## src/rtl/fetch_unit.sv

```systemverilog
// LEGv8 instruction fetch stage: holds the PC, fetches words over a req/ack
// handshake and presents instr / instr_pc / op to the main decoder.
module fetch_unit #(
  parameter int unsigned       N        = 64,
  parameter logic [N-1:0]      RESET_PC = '0
) (
  input  logic         clk,
  input  logic         reset,
  output logic         imem_req,
  output logic [N-1:0] imem_addr,
  input  logic         imem_ack,
  input  logic [31:0]  imem_rdata,
  input  logic         stall,
  input  logic         branch_taken,
  input  logic [N-1:0] branch_target,
  output logic         instr_valid,
  output logic [31:0]  instr,
  output logic [N-1:0] instr_pc,
  output logic [10:0]  op
);

  localparam logic [1:0] IDLE  = 2'd0;
  localparam logic [1:0] FETCH = 2'd1;
  localparam logic [1:0] HOLD  = 2'd2;

  logic [1:0]   state_q, state_d;
  logic [N-1:0] pc_q,    pc_d;
  logic         flush_q, flush_d;
  logic         req_q,   req_d;
  logic [N-1:0] addr_q,  addr_d;
  logic         valid_q, valid_d;
  logic [31:0]  instr_q, instr_d;
  logic [N-1:0] ipc_q,   ipc_d;

  logic [N-1:0] target;
  logic [N-1:0] pc_plus4;
  logic         ack;

  assign target   = branch_target & {{(N-2){1'b1}}, 2'b00};
  assign pc_plus4 = pc_q + N'(4);
  // An ack is only meaningful against an outstanding request.
  assign ack      = imem_ack & req_q;

  always_comb begin
    state_d = state_q;
    pc_d    = pc_q;
    flush_d = flush_q;
    req_d   = req_q;
    addr_d  = addr_q;
    valid_d = valid_q;
    instr_d = instr_q;
    ipc_d   = ipc_q;
    unique case (state_q)
      IDLE: begin
        state_d = FETCH;
        req_d   = 1'b1;
        addr_d  = pc_q;
      end
      FETCH: begin
        if (ack) begin
          if (branch_taken) begin
            pc_d    = target;
            flush_d = 1'b0;
            req_d   = 1'b1;
            addr_d  = target;
          end else if (flush_q) begin
            // Stale response to a pre-redirect address: drop it and refetch.
            flush_d = 1'b0;
            req_d   = 1'b1;
            addr_d  = pc_q;
          end else begin
            instr_d = imem_rdata;
            ipc_d   = pc_q;
            valid_d = 1'b1;
            req_d   = 1'b0;
            state_d = HOLD;
          end
        end else if (branch_taken) begin
          pc_d    = target;
          flush_d = 1'b1;
        end
      end
      HOLD: begin
        if (branch_taken) begin
          pc_d    = target;
          valid_d = 1'b0;
          req_d   = 1'b1;
          addr_d  = target;
          state_d = FETCH;
        end else if (!stall) begin
          pc_d    = pc_plus4;
          valid_d = 1'b0;
          req_d   = 1'b1;
          addr_d  = pc_plus4;
          state_d = FETCH;
        end
      end
      default: begin
        state_d = IDLE;
        req_d   = 1'b0;
        valid_d = 1'b0;
      end
    endcase
  end

  always_ff @(posedge clk or negedge reset) begin
    if (!reset) begin
      state_q <= IDLE;
      pc_q    <= RESET_PC;
      flush_q <= 1'b0;
      req_q   <= 1'b0;
      addr_q  <= RESET_PC;
      valid_q <= 1'b0;
      instr_q <= '0;
      ipc_q   <= '0;
    end else begin
      state_q <= state_d;
      pc_q    <= pc_d;
      flush_q <= flush_d;
      req_q   <= req_d;
      addr_q  <= addr_d;
      valid_q <= valid_d;
      instr_q <= instr_d;
      ipc_q   <= ipc_d;
    end
  end

  assign imem_req    = req_q;
  assign imem_addr   = addr_q;
  assign instr_valid = valid_q;
  assign instr       = instr_q;
  assign instr_pc    = ipc_q;
  assign op          = instr_q[31:21];

endmodule

```

## config.mk

```make
export PLATFORM = ihp-sg13g2
export DESIGN_NAME = fetch_unit
export DESIGN_NICKNAME = d
export VERILOG_FILES = /design/src/rtl/fetch_unit.sv
export SDC_FILE = /design/constraint.sdc
export NUM_CORES = 1
export LEC_CHECK = 0
export BUFFER_PORTS_ARGS = -buffer_cell sg13g2_buf_2
export CORE_AREA = 20 20 309 312
export CTS_BUF_LIST = sg13g2_buf_2 sg13g2_buf_4 sg13g2_buf_8
export DETAILED_ROUTE_END_ITERATION = 10
export DIE_AREA = 0 0 329 332
export GPL_TIMING_DRIVEN = 0
export PLACE_DENSITY = 0.51
export SETUP_SLACK_MARGIN = 0.4
export SLEW_MARGIN = 10
export SYNTH_ARGS = -nofsm -noshare
export SYNTH_HDL_FRONTEND = slang
export SYNTH_SLANG_ARGS = --single-unit
```

## constraint.sdc

```tcl
create_clock -name clk -period 2.05 [get_ports clk]
set_input_delay 0.1025 -clock clk [delete_from_list [all_inputs] [get_ports clk]]
set_output_delay 0.1025 -clock clk [all_outputs]
set_load 0.05 [all_outputs]
```

==> flow_metrics.tcl, run 1 <==
set metrics [dict create \
    status "completed" \
    die_h_um 332 \
    drtAntennaViolNets 0 \
    relSlewSlack_pct 83.9 \
    die_area_um2 109000 \
    htree_levels 3 \
    vias_per_cell 7.04 \
    p_seq_share_pct 40.1 \
    tritoncts "done" \
    insertedDiodeCount 0 \
    core_um2 82900 \
    reg2reg_to "pc_q[57]" \
    fin_skew_ns 0.0166 \
    num_tap_cells 0 \
    final-hold-violation-count 0 \
    drv_cap 0 \
    critPathCapture "pc_q[57]" \
    synthTopCellsByArea "dfrbpq_1 (45%), o21ai_1 (8.1%), mux2_1 (7.2%)" \
    netlist_instances 1618 \
    finalWorstSetupSlack_ns 0.238 \
    synth_nets 1719 \
    first_global_vias 15400 \
    r2r_cells 14 \
    hold_class "input pin to register" \
    yosysTopAreaCellShare_pct 45.2 \
    p_leak_nw 3330 \
    power_mw 24.1 \
    hpwl_mm 83.0 \
    worst_slew_pin_slew_ns 0.403 \
    pre_cts_ws_ns -0.826 \
    drv_fanout 0 \
    timing.fmax_mhz 552 \
    wl_per_cell_um 47.0 \
    required_ns 2.22 \
    synth_seq_area_share_pct 45.2 \
    grt_pass1_wl_mm 141 \
    p_comb_share_pct 48.2 \
    swShare_pct 40.1 \
    pwr-share-clk_pct 11.6 \
    ir_drop_v 0.0155 \
    gp_congestion 0.541 \
    end_kind "register" \
    critPathLaunchType "register" \
    p_sw_mw 9.64 \
    post_layout_nonfiller_instances 2248 \
    dr.first_iter.drc_count 1668 \
    reg2reg_slack_ns 0.24 \
    timing_worst_setup_path_type "register to register" \
    worstSkewPairLatency_ns 0.30 \
    whs_ns 0.0338 \
    port_buffers 270 \
    cts_buffers 39 \
    vias 15800 \
    rsz0062_at_grt "yes" \
    routed_wl_mm 106 \
    setup_violations 0 \
    synthDistinctLibCells 34 \
    timing.rr.start "pc_q[19]" \
    synth_top_area_cell "dfrbpq_1" \
    p_int_mw 14.4 \
    cp_data_arrival_time_ns 1.99 \
    antenna_found_initial 0 \
    slew_viol_final 0 \
    dp.cells 2043 \
    cp-startpoint "pc_q[19]" \
    first_pass_iters 5 \
    initial_core_util_pct 29.9 \
    post-route-period-util_pct 88.4 \
    syn_avg_cell_area_um2 15.3 \
    clk_pin_slew_worst_paths_ns 0.04 \
    synth_area_um2 24800 \
    drive_gt1_share_pct 27.7 \
    ys_ff_latch 229 \
    grtUsageTotal_pct 12.1 \
    p_per_area_nw_per_um2 731 \
    critPathMaxFanout 6 \
    rows 76 \
    die_x_um 329 \
    clockBufferDepth 3 \
    clock-sinks 229 \
    grt_overflow 0 \
    grt_max_degree 9 \
    area_growth_pct 32.7 \
    cts_root_buffer "buf_8" \
    io_pins 274 \
    drcViolationCount 0 \
    fin_crit_ns 1.81 \
    yosysWarnings 1 \
    fin_nets 2344 \
]
cell usage in the layout (no fill, tap or decap), types with 27 or more instances in the layout:
cell           instances
nand4_1               45
buf_2                368
and2_1                32
a22oi_1               59
nand2_1              154
mux2_1                98
dlygate4sd3_1         39
buf_1                230
buf_8                104
dfrbpq_1             222
nor2_1                72
nand2b_1              30
buf_4                 73
nand3_1               80
a21oi_1              120
a21o_1                27
a221oi_1              31
inv_1                 65
o21ai_1              222
layer usage:
layer / wire, µm / track usage (%)
Metal5: 1060 / 0.198
Metal4: 10600 / 1.87
Metal3: 50200 / 21.1
Metal2: 43900 / 25.8
cell families after synthesis:
group,Yosys count,share of synthesized area (%)
and+or+nand+nor,555,20.4
AOI/OAI and AO/OA,466,18.5
buffers and inverters,258,7.94
DFF,229,45.2
muxes,98,7.17
xor gates and xnor gates,12,0.702
registers in the layout, indices dropped and copies added, names as in the netlist:
register and count:
imem_addr 64, instr_pc 64, pc_q 64, instr 32
state_q 2, flush_q 1, imem_req 1, instr_valid 1
critical path: stages, from the launching register on:
cell and delay (ns):
dfrbpq_2 0.19, buf_8 0.07, buf_16 0.06, nand4_1 0.13, buf_4 0.12, buf_1 0.07, buf_2 0.08, nor4_2 0.09
buf_2 0.14, nand4_1 0.13, buf_4 0.13, buf_16 0.08, nor3_2 0.15, a221oi_1 0.15, nor3_2 0.12
power by group through the flow:
stage	Clock, mW	Combinational [mW]	Sequential (mW)
floorplan	0	4.16	11.9
global placement	0	9.96	9.70
detailed placement	0	10.4	9.67
CTS	2.81	11.2	9.64
global route	2.99	12.3	9.79
finish	2.80	11.6	9.65
worst min path at each step:
stage / slack [ns] / cells past startpoint / endpoint / from
finish: 0.03 / 3 / pc_q[55] / branch_target[55]
global placement: 0.27 / 2 / instr_pc[28] / instr_pc[28]
detailed placement: 0.28 / 2 / instr_pc[34] / instr_pc[34]
CTS: 0.002 / 2 / instr[10] / imem_rdata[10]
floorplan: 0.20 / 0 / flush_q / reset
global route: 0.0009 / 3 / pc_q[32] / branch_target[32]
what timing repair did:
item	4_1_cts	5_1_grt
hold endpoints to repair	38	1
pin swaps	69	73
hold buffers	38	1
setup endpoints to repair	200	151
gates resized for setup	267	116
setup buffers	77	43
cloned	0	0
Yosys cell counts (all sizes together):
cell type and number:
a221oi 31, nand3 80, and3 21, or2 13, a21o 27, nand2b 32
nor2b 10, and4 12, nand2 160, o21ai 222, buf 194, nor3 28
mux2 98, nand4 45, a22oi 59, a21oi 127, or4 3, nor2 81
nand3b 5, and2 33, inv 64, nor4 24, xnor2 9, xor2 3
dfrbpq 229, or3 8
final cells by class:
class / count / area, µm²
plain buffers: 194 / 2110
clock buffers: 41 / 967
clock inverters: 5 / 41.7
fillers: 5245 / 50000
inverters: 64 / 352
multi-input cells: 1131 / 11900
flip-flops and latches: 229 / 11200
repair buffers: 584 / 6310
per-stage QoR:
stage,setup TNS (ns),util [%],cell area (µm²)
2_1_floorplan,0,-,24800
3_3_place_gp,-307.23,32.9,27300
3_5_place_dp,-60.35,34.2,28400
4_1_cts,0,38.5,31900
5_1_grt,0,39.7,32900
6_report,0,39.7,32900
Note: power is estimated with default switching activity, not from simulation.
==> inputs of run 2 (changes only) <==
MAX_ROUTING_LAYER = Metal4   (was unset)
PLACE_DENSITY = unset   (was 0.51)
SETUP_SLACK_MARGIN = unset   (was 0.4)
==> flow_metrics.tcl, run 2 (synthesized netlist as in run 1, its figures left out) <==
set metrics [dict create \
    fin_nets 2233 \
    violations "setup timing" \
    slowest_delay_ns 0.24 \
    post_layout_nonfiller_instances 2135 \
    cts_buffers 38 \
    timing.fmax_mhz 486 \
    drtAntennaViolNets 0 \
    htree_levels 3 \
    seqCellArea_um2 11200 \
    fin_skew_ns 0.0214 \
    grt_pass1_wl_mm 137 \
    insertedDiodeCount 0 \
    antenna_found_initial 0 \
    fin_crit_ns 2.06 \
    grtUsageTotal_pct 15.9 \
    die_x_um 329 \
    p_leak_nw 3450 \
    port_buffers 270 \
    ir_drop_v 0.00988 \
    clk_pin_slew_worst_paths_ns 0.04 \
    io_pins 274 \
    first_pass_iters 6 \
    initial_core_util_pct 29.9 \
    dp.cells 2042 \
    num_tap_cells 0 \
    timing_worst_setup_path_type "input pin to register" \
    grt_max_degree 11 \
    drv_cap 0 \
    end_kind "register" \
    cp_data_arrival_time_ns 2.24 \
    crit_slowest_cell "buf_1" \
    required_ns 2.23 \
    final-hold-violation-count 0 \
    post-route-period-util_pct 100 \
    pre_cts_ws_ns -0.663 \
    critPathLaunchType "input pin" \
    crit_chain "buf_2 > buf_2 > buf_2 > buf_2 > buf_2 > buf_1 > buf_2 > buf_1 > buf_2 > buf_1 > buf_4 > nand4_1 > o21ai_1 > nor3_2" \
    nFillCells 5356 \
    drive_gt1_share_pct 21.4 \
    tritoncts "done" \
    multi_input_area_um2 11600 \
    finalWorstSetupSlack_ns -0.00905 \
    layout_commonest_cell "buf_2" \
    clockBufferDepth 3 \
    status "finished, violations left" \
    worstSkewPairLatency_ns 0.31 \
    routed_wl_mm 101 \
    slew_viol_final 0 \
    rows 76 \
    area_growth_pct 22.0 \
    vias 15900 \
    whs_ns 0.0228 \
    critPathMaxFanout 8 \
    wl_per_cell_um 47.3 \
    setup_violations 5 \
    vias_per_cell 7.44 \
    cts_root_buffer "buf_8" \
    p_per_area_nw_per_um2 765 \
    dr.first_iter.drc_count 2047 \
    core_um2 82900 \
    relSlewSlack_pct 72.3 \
    hold_class "input pin to register" \
    first_global_vias 15000 \
    whs_path_depth 2 \
    path_common_cell "buf_2" \
    grt_overflow 0 \
    worst_slew_pin_slew_ns 0.694 \
    hpwl_mm 80.9 \
    drv_fanout 0 \
    drcViolationCount 0 \
    die_h_um 332 \
    clock-sinks 229 \
    gp_congestion 0.706 \
    rsz0062_at_grt "yes" \
    final_cell_mix "buf_2 (366), buf_1 (241), dfrbpq_1 (229)" \
    die_area_um2 109000 \
    r2r_cells 9 \
]
[run 2: changes by cell type in the layout (fill, tap and decap cells not counted), sizes merged]
cell         change
buf            -104
inv              -3
dlygate4sd3      -6
[run 2: metal layers]
metal	part of all wire [%]	up-vias	GRT usage, %	wire length [µm]
Metal5	0	-	-	0
Metal4	11	0	1.10	11400
Metal2	40	7539	25.0	40000
Metal3	49	1428	20.5	49600
Metal1	-	6917	-	-
[run 2: final timing paths]
kind / start / end / slack (ns)
worst max-delay path: branch_taken / pc_q[57] / -0.009
worst min-delay path: imem_rdata[22] / instr[22] / 0.02
min in group asynchronous: reset / pc_q[52] / 0.30
worst max register to register: pc_q[2] / imem_addr[32] / 0
worst min register to register: instr_pc[54] / instr_pc[54] / 0.28
max in group asynchronous: reset / instr_pc[47] / 0.87
[run 2: layout make-up]
class                           instances  share of cell area [%]
Clock inverter                          2                  0.0420
Clock buffer                           41                    3.20
Sequential cell                       229                    37.1
Inverter                               64                    1.16
Buffer                                194                    5.43
Timing Repair Buffer                  474                    14.6
Multi-Input combinational cell       1131                    38.5
[run 2: where the power goes]
part	internal, mW	total, mW	switching [mW]
logic	3.29	10.8	7.49
clock network	1.48	2.77	1.29
registers	8.90	9.59	0.695
total	13.7	23.1	9.48
[run 2: what timing repair did]
action	CTS	global route
setup buffers	6	10
hold endpoints to repair	32	1
hold buffers	32	1
pin swaps	3	9
gates resized for setup	39	34
setup endpoints to repair	107	99
[run 2: metrics by stage]
step / area, µm² / util [%] / total power, mW / setup TNS (ns)
2_1_floorplan: 24800 / - / 16.0 / 0
3_3_place_gp: 27300 / 32.9 / 19.5 / -278.69
3_5_place_dp: 28400 / 34.2 / 20.0 / -41.78
4_1_cts: 30000 / 36.2 / 22.9 / 0
5_1_grt: 30300 / 36.5 / 24.0 / -0.00788
6_report: 30300 / 36.5 / 23.1 / -0.0258
[run 2: critical path, delay by kind of cell]
family          cells  cell delay (ns)
buf+inv            11             1.85
simple gates        2             0.18
compound gates      1             0.08
==> inputs of run 3 (changes only) <==
CELL_PAD_IN_SITES_DETAIL_PLACEMENT = 0   (was unset)
CELL_PAD_IN_SITES_GLOBAL_PLACEMENT = 1   (was unset)
PLACE_DENSITY_LB_ADDON = 0.1   (was unset)
==> flow_metrics.tcl, run 3 (synthesized netlist as in run 1, its figures left out) <==
set metrics [dict create \
    critPathMaxFanout 8 \
    post-route-period-util_pct 97.4 \
    path_common_cell "buf_2" \
    min_from "branch_target[55]" \
    drive_gt1_share_pct 22.4 \
    post_layout_nonfiller_instances 2159 \
    p_leak_nw 3400 \
    first_pass_iters 5 \
    fin_setup_tns_ns 0 \
    worst_slew_pin_slew_ns 0.693 \
    fin_skew_ns 0.0220 \
    initial_core_util_pct 29.9 \
    grt_max_degree 9 \
    drv_cap 0 \
    rows 76 \
    first_global_vias 15200 \
    r2r_cells 11 \
    antenna_found_initial 0 \
    wl_per_cell_um 50.5 \
    required_ns 2.23 \
    fin_nets 2254 \
    relSlewSlack_pct 72.4 \
    fin_crit_ns 2.00 \
    die_x_um 329 \
    clock-sinks 229 \
    final_cell_mix "buf_2 (369), dfrbpq_1 (229), buf_1 (228)" \
    tritoncts "done" \
    area_growth_pct 23.9 \
    die_area_um2 109000 \
    cp_data_arrival_time_ns 2.17 \
    final-hold-violation-count 0 \
    grt_overflow 0 \
    worstSkewPairLatency_ns 0.31 \
    hold_class "input pin to register" \
    cts_root_buffer "buf_8" \
    dr.first_iter.drc_count 1088 \
    insertedDiodeCount 0 \
    timing.rr.start "state_q[0]" \
    layout_commonest_cell "buf_2" \
    critPathCapture "imem_addr[38]" \
    grtUsageTotal_pct 17.5 \
    timing_worst_setup_path_type "input pin to register" \
    cp-startpoint "branch_taken" \
    crit_chain "buf_2 > buf_2 > buf_1 > buf_2 > buf_2 > buf_1 > buf_4 > buf_2 > buf_2 > a21oi_1 > o21ai_1 > nand3_1 > a22oi_1" \
    nFillCells 5483 \
    timing.fmax_mhz 501 \
    die_h_um 332 \
    clk_pin_slew_worst_paths_ns 0.04 \
    io_pins 274 \
    drv_fanout 0 \
    hpwl_mm 87.0 \
    cts_buffers 39 \
    gp_congestion 0.646 \
    reg2reg_slack_ns 0.06 \
    critPathLaunchType "input pin" \
    htree_levels 3 \
    drcViolationCount 0 \
    core_um2 82900 \
    routed_wl_mm 109 \
    whs_ns 0.0392 \
    grt_pass1_wl_mm 146 \
    vias 15100 \
    slowest_delay_ns 0.23 \
    power_mw 23.3 \
    reg2reg_to "pc_q[60]" \
    end_kind "register" \
    num_tap_cells 0 \
    port_buffers 270 \
    drtAntennaViolNets 0 \
    vias_per_cell 7.01 \
    p_per_area_nw_per_um2 759 \
    ir_drop_v 0.00885 \
    clockBufferDepth 3 \
    setup_violations 0 \
    slew_viol_final 0 \
    crit_slowest_cell "buf_4" \
    dp.cells 2042 \
    status "completed" \
]
## run 3: cell count changes in the layout (fill, tap and decap cells not counted), sizes merged
cell         previous run  this run
buf                   676       682
inv                    66        70
dlygate4sd3            33        47
## run 3: power breakdown
group | internal (mW) | total [mW] | switching (mW)
Clock | 1.49 | 2.83 | 1.33
Sequential | 8.90 | 9.62 | 0.725
Combinational | 3.39 | 10.9 | 7.51
Total | 13.8 | 23.3 | 9.57
## run 3: layout make-up
cell class | count | area [µm²] | share of cell area (%)
Clock buffer | 41 | 967 | 3.15
Multi-Input combinational cell | 1131 | 11700 | 38.0
Buffer | 194 | 1670 | 5.44
Inverter | 64 | 350 | 1.14
Timing Repair Buffer | 494 | 4820 | 15.7
Sequential cell | 229 | 11200 | 36.5
Clock inverter | 6 | 41.7 | 0.136
## run 3: through the flow
step / instance area (µm²) / worst slack, ns / utilization (%)
3_3_place_gp: 27300 / -1.62 / 32.9
5_1_grt: 30700 / -0.00256 / 37.1
3_5_place_dp: 28400 / -0.915 / 34.2
2_1_floorplan: 24800 / 0.587 / -
6_report: 30700 / 0.0537 / 37.1
4_1_cts: 30400 / 0.000304 / 36.7
## run 3: timing repair
action / CTS / global route
hold buffers: 46 / 1
hold endpoints to repair: 46 / 1
setup endpoints to repair: 126 / 110
pin swaps: 4 / 12
setup buffers: 10 / 13
resized for setup: 70 / 42
## run 3: worst min path at each step
stage,end,slack [ns],cells past startpoint
after floorplan,flush_q,0.20,0
after global placement,instr_pc[28],0.27,2
after global routing,pc_q[56],0.003,3
after CTS,pc_q[56],0.001,3
final,pc_q[55],0.04,3
after detailed placement,imem_addr[4],0.27,2
## run 3: worst max-delay path, delay by kind of cell
family	cells	cell delay, ns
AOI/OAI and AO/OA	3	0.30
buffers and inverters	9	1.56
and+or+nand+nor	1	0.19
## run 3: per-layer routing
metal	routed length, µm	vias up	global-route usage [%]
Metal1	-	6983	-
Metal3	53900	670	22.8
Metal5	0	-	-
Metal2	48400	7488	27.7
Metal4	6830	0	0.670
